**config.mk**
```make
export PLATFORM = ihp-sg13g2
export DESIGN_NAME = countdown_timer
export DESIGN_NICKNAME = d
export VERILOG_FILES = /design/src/rtl/countdown_pkg.sv /design/src/rtl/countdown_datapath.sv /design/src/rtl/countdown_timer.sv
export SDC_FILE = /design/constraint.sdc
export NUM_CORES = 1
export LEC_CHECK = 0
export ABC_AREA = 1
export BUFFER_PORTS_ARGS = -buffer_cell sg13g2_buf_2
export CORE_AREA = 20 20 83 86
export CTS_BUF_LIST = sg13g2_buf_4 sg13g2_buf_8
export CTS_CLUSTER_SIZE = 6
export DETAILED_ROUTE_END_ITERATION = 16
export DIE_AREA = 0 0 103 106
export GPL_TIMING_DRIVEN = 0
export PLACE_DENSITY_LB_ADDON = 0.08
export SYNTH_ARGS = -nofsm -noshare
export SYNTH_HDL_FRONTEND = slang
export SYNTH_SLANG_ARGS = --single-unit
```
**constraint.sdc**
```tcl
create_clock -name clk -period 1.6 [get_ports clk]
set_clock_uncertainty 0.2 [all_clocks]
set_input_delay 0.08 -clock clk [delete_from_list [all_inputs] [get_ports clk]]
set_output_delay 0.08 -clock clk [all_outputs]
set_load 0.005 [all_outputs]
```
**src/rtl/countdown_pkg.sv**
```systemverilog
// Shared types for the loadable countdown timer: FSM states and the
// next-count select used between the control FSM and the datapath.
package countdown_pkg;

  localparam int CD_DEFAULT_WIDTH = 4;

  typedef enum logic [1:0] {
    IDLE = 2'd0,
    RUN  = 2'd1,
    DONE = 2'd2
  } cd_state_t;

  typedef enum logic [2:0] {
    SEL_HOLD   = 3'd0,
    SEL_LOAD   = 3'd1,
    SEL_DEC    = 3'd2,
    SEL_RELOAD = 3'd3,
    SEL_ZERO   = 3'd4
  } cnt_sel_t;

endpackage

```
**src/rtl/countdown_datapath.sv**
```systemverilog
// Combinational next-count mux for the countdown timer, plus the
// count==1 / count==0 flags the control FSM decides on.
module countdown_datapath
  import countdown_pkg::*;
#(
  parameter int WIDTH = CD_DEFAULT_WIDTH
) (
  input  logic [WIDTH-1:0] count,
  input  logic [WIDTH-1:0] d,
  input  logic [WIDTH-1:0] reload,
  input  cnt_sel_t         sel,
  output logic [WIDTH-1:0] count_next,
  output logic             is_one,
  output logic             is_zero
);

  always_comb begin
    count_next = count;
    case (sel)
      SEL_HOLD:   count_next = count;
      SEL_LOAD:   count_next = d;
      SEL_DEC:    count_next = count - WIDTH'(1);
      SEL_RELOAD: count_next = reload;
      SEL_ZERO:   count_next = '0;
      default:    count_next = count;
    endcase
  end

  assign is_one  = (count == WIDTH'(1));
  assign is_zero = (count == '0);

endmodule

```
**src/rtl/countdown_timer.sv**
```systemverilog
// Loadable down-counter with IDLE/RUN/DONE control, one-cycle terminal
// count pulse and optional auto-reload. All outputs come from flops.
module countdown_timer
  import countdown_pkg::*;
#(
  parameter int WIDTH = CD_DEFAULT_WIDTH
) (
  input  logic             clk,
  input  logic             reset,
  input  logic             load,
  input  logic [WIDTH-1:0] d,
  input  logic             start,
  input  logic             en,
  input  logic             auto_reload,
  output logic [WIDTH-1:0] qout,
  output logic             tc,
  output logic             busy,
  output logic             done
);

  cd_state_t        state_q, state_d;
  logic [WIDTH-1:0] count_q, count_d;
  logic [WIDTH-1:0] reload_q, reload_d;
  logic             tc_q, tc_d;
  cnt_sel_t         sel;
  logic             is_one, is_zero;
  logic             reload_zero;

  assign reload_zero = (reload_q == '0);

  countdown_datapath #(.WIDTH(WIDTH)) u_datapath (
    .count      (count_q),
    .d          (d),
    .reload     (reload_q),
    .sel        (sel),
    .count_next (count_d),
    .is_one     (is_one),
    .is_zero    (is_zero)
  );

  // Priority: load, then start, then en. tc_d only rises on a terminal event.
  always_comb begin
    state_d  = state_q;
    reload_d = reload_q;
    sel      = SEL_HOLD;
    tc_d     = 1'b0;
    if (load) begin
      sel      = SEL_LOAD;
      reload_d = d;
      state_d  = IDLE;
    end else begin
      case (state_q)
        IDLE: begin
          if (start) begin
            if (is_zero) begin
              state_d = DONE;
              tc_d    = 1'b1;
            end else begin
              state_d = RUN;
            end
          end
        end
        RUN: begin
          if (en && is_one) begin
            tc_d = 1'b1;
            if (auto_reload && !reload_zero) begin
              sel = SEL_RELOAD;
            end else begin
              sel     = SEL_ZERO;
              state_d = DONE;
            end
          end else if (en && !is_zero) begin
            sel = SEL_DEC;
          end
        end
        DONE: begin
          if (start) begin
            if (!reload_zero) begin
              sel     = SEL_RELOAD;
              state_d = RUN;
            end else begin
              tc_d = 1'b1;
            end
          end
        end
        default: state_d = IDLE;
      endcase
    end
  end

  always_ff @(posedge clk) begin
    if (reset) begin
      state_q  <= IDLE;
      count_q  <= '0;
      reload_q <= '0;
      tc_q     <= 1'b0;
    end else begin
      state_q  <= state_d;
      count_q  <= count_d;
      reload_q <= reload_d;
      tc_q     <= tc_d;
    end
  end

  assign qout = count_q;
  assign tc   = tc_q;
  assign busy = (state_q == RUN);
  assign done = (state_q == DONE);

endmodule

```
==> flow_summary.yaml, run 1 <==
critical_path:
  worst-path-buf-inv: 6
  reg2reg_slack_ps: 200
  crit_path_max_fanout: 8
  rr_endpoint: "qout[2]$_SDFFE_PP0P_"
  crit_required_ps: 1460
  worstSetupPathType: "in2reg"
  crit_path_start_kind: "input port"
  cp_num_cells: 8
  crit_path_top_delay_cell: "dlygate4sd3_1"
  reg2regPathDepth: 10
  path_cells: "dlygate4sd3_1, buf_2, inv_1, buf_2, buf_1, nand2_1, a21oi_1, dlygate4sd3_1"
  critical_path.max_stage_delay_ps: 370
  crit_end: "reload_q[0]$_SDFFE_PP0P_"
  cp-end-kind: "flop"
  arrival_ps: 1370
  crit_family: "buffers and inverters"
  startpoint: "load"
  r2r-start: "qout[0]$_SDFFE_PP0P_"
route:
  via_count: 763
  drtIter0Drc: 49
  ant_nets: 0
  metal2_length_um: 1460
  drc: 0
  wl_per_cell_um: 17.7
  totalWireLength_um: 2700
  dr.pass1.iters: 3
  viasPerCell: 4.99
  wl_metal3_um: 1220
  metal4_length_um: 31
power:
  netSwitchingFraction_pct: 20.3
  ir_drop_v: 0.00165
  pwr_density_cell_nw_per_um2: 349
  p_comb_share_pct: 17.5
  power_switching_w: 0.000132
  p_leak_nw: 127
  power_frac_clock_pct: 20.5
  seqPwrFrac_pct: 62.0
  p_int_w: 0.000519
place:
  routabilityCongestion: 0.489
  io_buffers: 16
  dp_hpwl_um: 2130
logic_synthesis:
  synth_warnings: 1
  ys.flop_type: "dfrbpq_1"
  yosysSeqAreaShare_pct: 37.7
  ys_ff_latch: 11
  syn-cell-area_um2: 1430
  ys_types: 24
  synth.top_cell.area_share_pct: 37.7
  syn_inst: 112
  netlist.top_cell.by_area: "dfrbpq_1"
  post-synth-top-count-cell: "nand2_1"
  syn_area_per_cell_um2: 12.7
  synth_area_leaders: "dfrbpq_1, nand2_1, nand2_2"
  synthTopCellsByCount: "nand2_1, inv_1, nor2_1"
clocking:
  cts_hold_buf: 10
  cts_buffers: 3
  root_buffer: "buf_4"
  clk_pin_slew_ps: 40
  clkLatencyLatePin_ps: 170
  cts-resized-gates: 0
  cts_max_path_buffers: 2
  cts_htree_levels: 1
  cts_sinks: 11
  cts_tree: "built"
  postCtsSetupRepairBufs: 0
final_layout:
  final_util_pct: 49.4
  drive_gt1_share_pct: 28.1
  area_growth_pct: 30.6
  nNetsFinal: 164
  fill_cells: 240
  diodes: 0
global_route:
  grt_pass1_wl_um: 4350
  gr-total-overflow: 0
  antenna_found_initial: 0
  grt_pass1_vias: 747
  grt_usage_pct: 3.67
  grt_max_degree: 9
hold_path:
  hold_depth: 5
  hold_path_class: "in2reg"
timing:
  rsz0062_at_grt: "false"
  slew_headroom_pct: 90.5
  post-route-min-period_ps: 1520
  slew_violations: 0
  setup_viol: 0
  worstMarginPinSlew_ps: 239
  hold_viol_final: 0
  tns_ps: 0
  fin_crit_sh_pct: 94.7
  max_clock_freq_mhz: 660
  drv_fanout: 0
floorplanning:
  taps: 0
  ios: 17
  initial_utilization_pct: 37.8
  die_h_um: 106
  dieArea_um2: 10900
  core_area_um2: 3770
  std_cell_rows: 16
  die_w_um: 103
status:
  status: "finished clean"
job:
  max_cap_viol_count: 0
[through the flow]
step | instances | total power [W] | instance area (µm²) | hold slack [ps] | setup slack, ps
2_1_floorplan | 122 | 0.000476 | 1500 | -67.3 | 389
3_3_place_gp | 138 | 0.000507 | 1650 | 4.88 | 241
3_5_place_dp | 139 | 0.000508 | 1650 | 11.9 | 220
4_1_cts | 153 | 0.000660 | 1870 | 10.4 | 95.1
5_1_grt | 153 | 0.000681 | 1870 | 32.4 | 26.0
6_report | 153 | 0.000651 | 1870 | 22.1 | 84.9
[worst min path at each step]
| stage | startpoint | endpoint |
|---|---|---|
| 2_1_floorplan | reset | reload_q[0]$_SDFFE_PP0P_ |
| 3_3_place_gp | reset | reload_q[0]$_SDFFE_PP0P_ |
| 3_5_place_dp | reset | reload_q[0]$_SDFFE_PP0P_ |
| 4_1_cts | en | tc$_SDFF_PP0_ |
| 5_1_grt | en | tc$_SDFF_PP0_ |
| 6_report | en | tc$_SDFF_PP0_ |
[state kept, by name (all words and copies together), names as in the netlist]
| register | flops |
|---|---|
| reload_q | 4 |
| qout | 4 |
| tc | 1 |
| state_q | 2 |
[per-layer routing]
layer	track usage, %	vias up	share of wire, %
Metal3	5.50	6	45
Metal4	0	0	1.1
Metal1	-	435	-
Metal5	0	-	0
Metal2	9.84	322	54
[power groups by stage]
| stage | sequential [W] | clock (W) | combinational [W] |
|---|---|---|---|
| floorplan | 0.000406 | 0 | 0.0000700 |
| global placement | 0.000408 | 0 | 0.0000994 |
| detailed placement | 0.000408 | 0 | 0.000100 |
| CTS | 0.000403 | 0.000142 | 0.000114 |
| global route | 0.000405 | 0.000149 | 0.000128 |
| finish | 0.000403 | 0.000134 | 0.000114 |
[area by class of cell]
class	count	area [µm²]	area share [%]
buffer	1	9.07	0.486
sequential	11	539	28.9
inverter	17	102	5.45
timing repair buffer	27	316	16.9
tie	11	79.8	4.28
clock inverter	1	5.44	0.292
clock buffer	3	43.5	2.33
multi-input combinational	82	771	41.3
[worst min-delay path, stage by stage]
cell and delay (ps):
buf_2 70, nand3_1 70, nor3_2 60, a21oi_1 60, nor2_1 30
[cell usage in the layout (no fill, tap or decap), types with 6 or more instances in the layout]
cell type and n:
a21oi_1 8, tiehi 11, nor2_1 12, dfrbpq_1 11, nor2_2 8, nand2_2 8, inv_1 15, nand2_1 15
dlygate4sd3_1 10, buf_2 17, nand3_1 7, o21ai_1 6
[cell families (layout without fill, tap and decap cells)]
group,Yosys count,after routing,share of synthesized area [%]
other cells,1,11,0.508
compound gates,16,16,10.7
buf+inv,18,49,7.75
flops,11,11,37.7
simple gates,63,63,40.3
xor+xnor,3,3,3.05
(Power assumes the default switching activity.)
==> inputs of run 2 (changes only) <==
--- a/config.mk
+++ b/config.mk
@@ -5,8 +5,10 @@
 export SDC_FILE = /design/constraint.sdc
 export NUM_CORES = 1
 export LEC_CHECK = 0
-export ABC_AREA = 1
+export ABC_AREA = 0
 export BUFFER_PORTS_ARGS = -buffer_cell sg13g2_buf_2
+export CELL_PAD_IN_SITES_DETAIL_PLACEMENT = 1
+export CELL_PAD_IN_SITES_GLOBAL_PLACEMENT = 2
 export CORE_AREA = 20 20 83 86
 export CTS_BUF_LIST = sg13g2_buf_4 sg13g2_buf_8
 export CTS_CLUSTER_SIZE = 6
==> flow_summary.yaml, run 2 <==
status:
  status: "finished clean"
timing:
  hold_viol_final: 0
  drv_fanout: 0
  max_clock_freq_mhz: 698
  rsz0062_at_grt: "false"
  fin_crit_sh_pct: 89.5
  slew_violations: 0
  tns_ps: 0
  post-route-min-period_ps: 1430
  worstMarginPinSlew_ps: 257
  slew_headroom_pct: 89.7
  setup_viol: 0
logic_synthesis:
  ys_ff_latch: 11
  synth.top_cell.area_share_pct: 42.8
  ys.flop_type: "dfrbpq_1"
  syn_area_per_cell_um2: 14.3
  synthTopCellsByCount: "dfrbpq_1, nand2_1, a21oi_1"
  ys_types: 26
  post-synth-top-count-cell: "dfrbpq_1"
  synth_area_leaders: "dfrbpq_1, a21oi_1, nand2_1"
  yosysSeqAreaShare_pct: 42.8
  synth_warnings: 1
  syn_inst: 88
  netlist.top_cell.by_area: "dfrbpq_1"
  syn-cell-area_um2: 1260
clocking:
  cts_buffers: 3
  clk_pin_slew_ps: 40
  cts_htree_levels: 1
  cts-resized-gates: 0
  cts_sinks: 11
  cts_tree: "built"
  root_buffer: "buf_4"
  cts_max_path_buffers: 2
  clkLatencyLatePin_ps: 170
route:
  drc: 0
  totalWireLength_um: 2880
  ant_nets: 0
  viasPerCell: 5.57
  via_count: 707
  wl_per_cell_um: 22.7
  dr.pass1.iters: 4
  drtIter0Drc: 22
power:
  netSwitchingFraction_pct: 19.0
  pwr_density_cell_nw_per_um2: 379
  seqPwrFrac_pct: 64.1
  power_switching_w: 0.000119
  power_frac_clock_pct: 20.8
  ir_drop_v: 0.00387
  p_comb_share_pct: 15.1
  power.total_w: 0.000624
  p_leak_nw: 126
  p_int_w: 0.000506
critical_path:
  critical_path.max_stage_delay_ps: 280
  path_common_cell: "a21oi_1"
  crit_path_max_fanout: 8
  reg2reg_slack_ps: 170
  arrival_ps: 1280
  worstSetupPathType: "reg2reg"
  crit_path_start_kind: "flop"
  cp-end-kind: "flop"
  crit_required_ps: 1450
  crit_path_top_delay_cell: "o21ai_1"
  path_cells: "buf_1, nand3b_1, o21ai_1, a21oi_1, a21oi_1, nor2b_1"
final_layout:
  final_cell_mix: "buf_2, dfrbpq_1, tiehi"
  area_growth_pct: 30.7
  drive_gt1_share_pct: 18.9
  multi_input_area_um2: 646
  fill_cells: 291
  final_util_pct: 43.6
  seqCellArea_um2: 539
  diodes: 0
  nNetsFinal: 138
  mostFrequentLayoutCell: "buf_2"
floorplanning:
  dieArea_um2: 10900
  taps: 0
  core_area_um2: 3770
  std_cell_rows: 16
  die_h_um: 106
  initial_utilization_pct: 33.4
  ios: 17
  die_w_um: 103
job:
  max_cap_viol_count: 0
global_route:
  grt_usage_pct: 3.91
  antenna_found_initial: 0
  grt_pass1_vias: 779
  grt_pass1_wl_um: 4790
  gr-total-overflow: 0
  grt_max_degree: 9
place:
  dp_hpwl_um: 2300
  io_buffers: 16
  routabilityCongestion: 0.479
hold_path:
  hold_path_class: "in2reg"
-- run 2: layout make-up --
class	count	area share, %
multi-input combinational	65	39.3
sequential	11	32.7
timing repair buffer	25	16.1
tie	11	4.85
clock buffer	3	2.65
inverter	8	2.65
buffer	3	1.43
clock inverter	1	0.331
-- run 2: final timing paths --
| path | start | to | depth (start not counted) |
|---|---|---|---|
| worst min-delay path | auto_reload | state_q[1]$_SDFFE_PP0P_ | 4 |
| worst max register to register | state_q[1]$_SDFFE_PP0P_ | qout[1]$_SDFFE_PP0P_ | 6 |
| worst min register to register | reload_q[2]$_SDFFE_PP0P_ | reload_q[2]$_SDFFE_PP0P_ | 2 |
| worst max-delay path | state_q[1]$_SDFFE_PP0P_ | qout[1]$_SDFFE_PP0P_ | 6 |
-- run 2: power groups by stage --
| stage | clock (W) | combinational [W] | sequential (W) |
|---|---|---|---|
| after floorplan | 0 | 0.0000532 | 0.000402 |
| after global placement | 0 | 0.0000832 | 0.000405 |
| after CTS | 0.000135 | 0.0000957 | 0.000400 |
| after global routing | 0.000145 | 0.000107 | 0.000401 |
| after detailed placement | 0 | 0.0000862 | 0.000404 |
| final | 0.000130 | 0.0000943 | 0.000400 |
-- run 2: kinds of logic after synthesis --
logic type,after synthesis,share of synthesized area (%)
and+or+nand+nor,39,29.7
other,1,0.576
xor gates and xnor gates,1,1.15
AOI/OAI and AO/OA,25,20.4
DFF,11,42.8
buffers and inverters,11,5.33
-- run 2: metal layers --
layer	up-vias	track usage (%)	wire, µm
Metal4	0	0	55
Metal2	316	11.0	1590
Metal1	387	-	-
Metal5	-	0	0
Metal3	4	5.50	1240
-- run 2: what timing repair did --
action	4_1_cts	5_1_grt
hold endpoints to repair	7	0
hold buffers	6	0
setup buffers	0	0
endpoints found under the setup margin	0	0
-- run 2: metrics by stage --
step / instance area, µm² / std cells / hold slack [ps] / setup WS, ps
global route: 1650 / 127 / 37.4 / 34.8
detailed placement: 1500 / 117 / 70.2 / 198
floorplan: 1330 / 98 / -5.57 / 429
global placement: 1480 / 114 / 64.8 / 232
CTS: 1650 / 127 / 2.74 / 159
finish: 1650 / 127 / 4.46 / 168
-- run 2: critical path, delay by kind of cell, from the launching register on --
kind / cells / cell delay (ps)
AO/OA/AOI/OAI: 3 / 480
buffers and inverters: 1 / 140
flip-flops: 1 / 190
AND/OR/NAND/NOR: 2 / 300
==> inputs of run 3 (changes only) <==
--- a/config.mk
+++ b/config.mk
@@ -15,7 +15,8 @@
 export DETAILED_ROUTE_END_ITERATION = 16
 export DIE_AREA = 0 0 103 106
 export GPL_TIMING_DRIVEN = 0
-export PLACE_DENSITY_LB_ADDON = 0.08
+export PLACE_DENSITY_LB_ADDON = 0.1
+export SKIP_CTS_REPAIR_TIMING = 1
 export SYNTH_ARGS = -nofsm -noshare
 export SYNTH_HDL_FRONTEND = slang
 export SYNTH_SLANG_ARGS = --single-unit
==> constraint.sdc (replaced) <==
create_clock -name clk -period 1.6 [get_ports clk]
set_clock_uncertainty 0.2 [all_clocks]
set_input_delay 0.32 -clock clk [delete_from_list [all_inputs] [get_ports clk]]
set_output_delay 0.32 -clock clk [all_outputs]
set_load 0.005 [all_outputs]
==> flow_summary.yaml, run 3 (synthesized netlist as in run 2, its figures left out) <==
route:
  dr.pass1.iters: 4
  drc: 0
  via_count: 691
  drtIter0Drc: 28
  totalWireLength_um: 2880
  wl_per_cell_um: 23.8
  viasPerCell: 5.71
  ant_nets: 0
final_layout:
  mostFrequentLayoutCell: "buf_2"
  final_cell_mix: "buf_2, dfrbpq_1, tiehi"
  final_cell_area_um2: 1550
  drive_gt1_share_pct: 19.8
  diodes: 0
  area_growth_pct: 22.9
  nNetsFinal: 132
global_route:
  grt_pass1_vias: 762
  antenna_found_initial: 0
  grt_pass1_wl_um: 4690
  grt_max_degree: 9
  gr-total-overflow: 0
  grt_usage_pct: 3.94
timing:
  drv_fanout: 0
  tns_ps: 0
  setup_viol: 0
  max_clock_freq_mhz: 697
  slew_violations: 0
  post-route-min-period_ps: 1440
  fin_crit_sh_pct: 89.7
  hold_viol_final: 0
  slew_headroom_pct: 89.6
  rsz0062_at_grt: "false"
  worstMarginPinSlew_ps: 260
critical_path:
  crit_path_max_fanout: 8
  crit_family: "compound AO/OA/AOI/OAI gates"
  crit_path_start_kind: "flop"
  critical_path.max_stage_delay_ps: 270
  arrival_ps: 1280
  path_cells: "buf_1, nand3b_1, o21ai_1, a21oi_1, a21oi_1, nor2b_1"
  path_common_cell: "a21oi_1"
  crit_required_ps: 1450
  crit_path_top_delay_cell: "o21ai_1"
  cp-end-kind: "flop"
  worstSetupPathType: "reg2reg"
  worst-path-buf-inv: 1
status:
  status: "finished clean"
floorplanning:
  die_h_um: 106
  dieArea_um2: 10900
  taps: 0
  die_w_um: 103
  initial_utilization_pct: 33.4
  ios: 17
  core_area_um2: 3770
  std_cell_rows: 16
power:
  p_leak_nw: 132
  seqPwrFrac_pct: 64.8
  power.total_w: 0.000617
  pwr_density_cell_nw_per_um2: 399
  ir_drop_v: 0.00324
  power_frac_clock_pct: 21.3
  netSwitchingFraction_pct: 19.3
  p_comb_share_pct: 14.0
  p_int_w: 0.000498
  power_switching_w: 0.000119
clocking:
  clkLatencyLatePin_ps: 170
  cts_buffers: 3
  cts_sinks: 11
  root_buffer: "buf_4"
  cts_tree: "built"
  cts_htree_levels: 1
  clk_pin_slew_ps: 40
  cts_max_path_buffers: 2
place:
  dp_hpwl_um: 2370
  routabilityCongestion: 0.480
  io_buffers: 16
  dpl-instance-area_um2: 1500
hold_path:
  hold_path_class: "reg2reg"
job:
  max_cap_viol_count: 0
-- run 3: layout make-up --
class                   count  area [µm²]
flip-flops and latches     11         539
multi-input cells          65         646
clock buffers               3        43.5
fillers                   295        2230
tie cells                  11        79.8
plain buffers               3        23.6
repair buffers             19         167
inverters                   8        43.5
clock inverters             1        5.44
-- run 3: power groups by stage --
stage / Clock [W] / Combinational (W) / Sequential (W)
2_1_floorplan: 0 / 0.0000532 / 0.000402
3_3_place_gp: 0 / 0.0000831 / 0.000405
3_5_place_dp: 0 / 0.0000862 / 0.000404
4_1_cts: 0.000136 / 0.0000866 / 0.000399
5_1_grt: 0.000147 / 0.0000981 / 0.000400
6_report: 0.000131 / 0.0000862 / 0.000400
-- run 3: worst register-to-register path: stages, from the launching register on --
cell and delay [ps]:
dfrbpq_1 190, buf_1 140, nand3b_1 210, o21ai_1 270, a21oi_1 110, a21oi_1 90
nor2b_1 100
-- run 3: worst paths after layout --
kind,startpoint,end,slack (ps),depth (start not counted)
setup / recovery,state_q[1]$_SDFFE_PP0P_,qout[1]$_SDFFE_PP0P_,160,6
hold / removal,reload_q[2]$_SDFFE_PP0P_,reload_q[2]$_SDFFE_PP0P_,130,2
setup reg to reg,state_q[1]$_SDFFE_PP0P_,qout[1]$_SDFFE_PP0P_,160,6
hold reg to reg,reload_q[2]$_SDFFE_PP0P_,reload_q[2]$_SDFFE_PP0P_,130,2
-- run 3: stage by stage --
stage / setup WS (ps) / hold WS (ps) / util (%) / cells
2_1_floorplan: 363 / 98.0 / - / 98
3_3_place_gp: 118 / 118 / 39.1 / 114
3_5_place_dp: 143 / 119 / 39.7 / 117
4_1_cts: 154 / 129 / 41.0 / 121
5_1_grt: 24.4 / 128 / 41.0 / 121
6_report: 165 / 127 / 41.0 / 121
-- run 3: metal layers --
metal | vias up | wire length, µm | global-route usage [%]
Metal1 | 373 | - | -
Metal5 | - | 0 | 0
Metal2 | 314 | 1590 | 10.8
Metal4 | 0 | 13 | 0
Metal3 | 4 | 1280 | 5.73
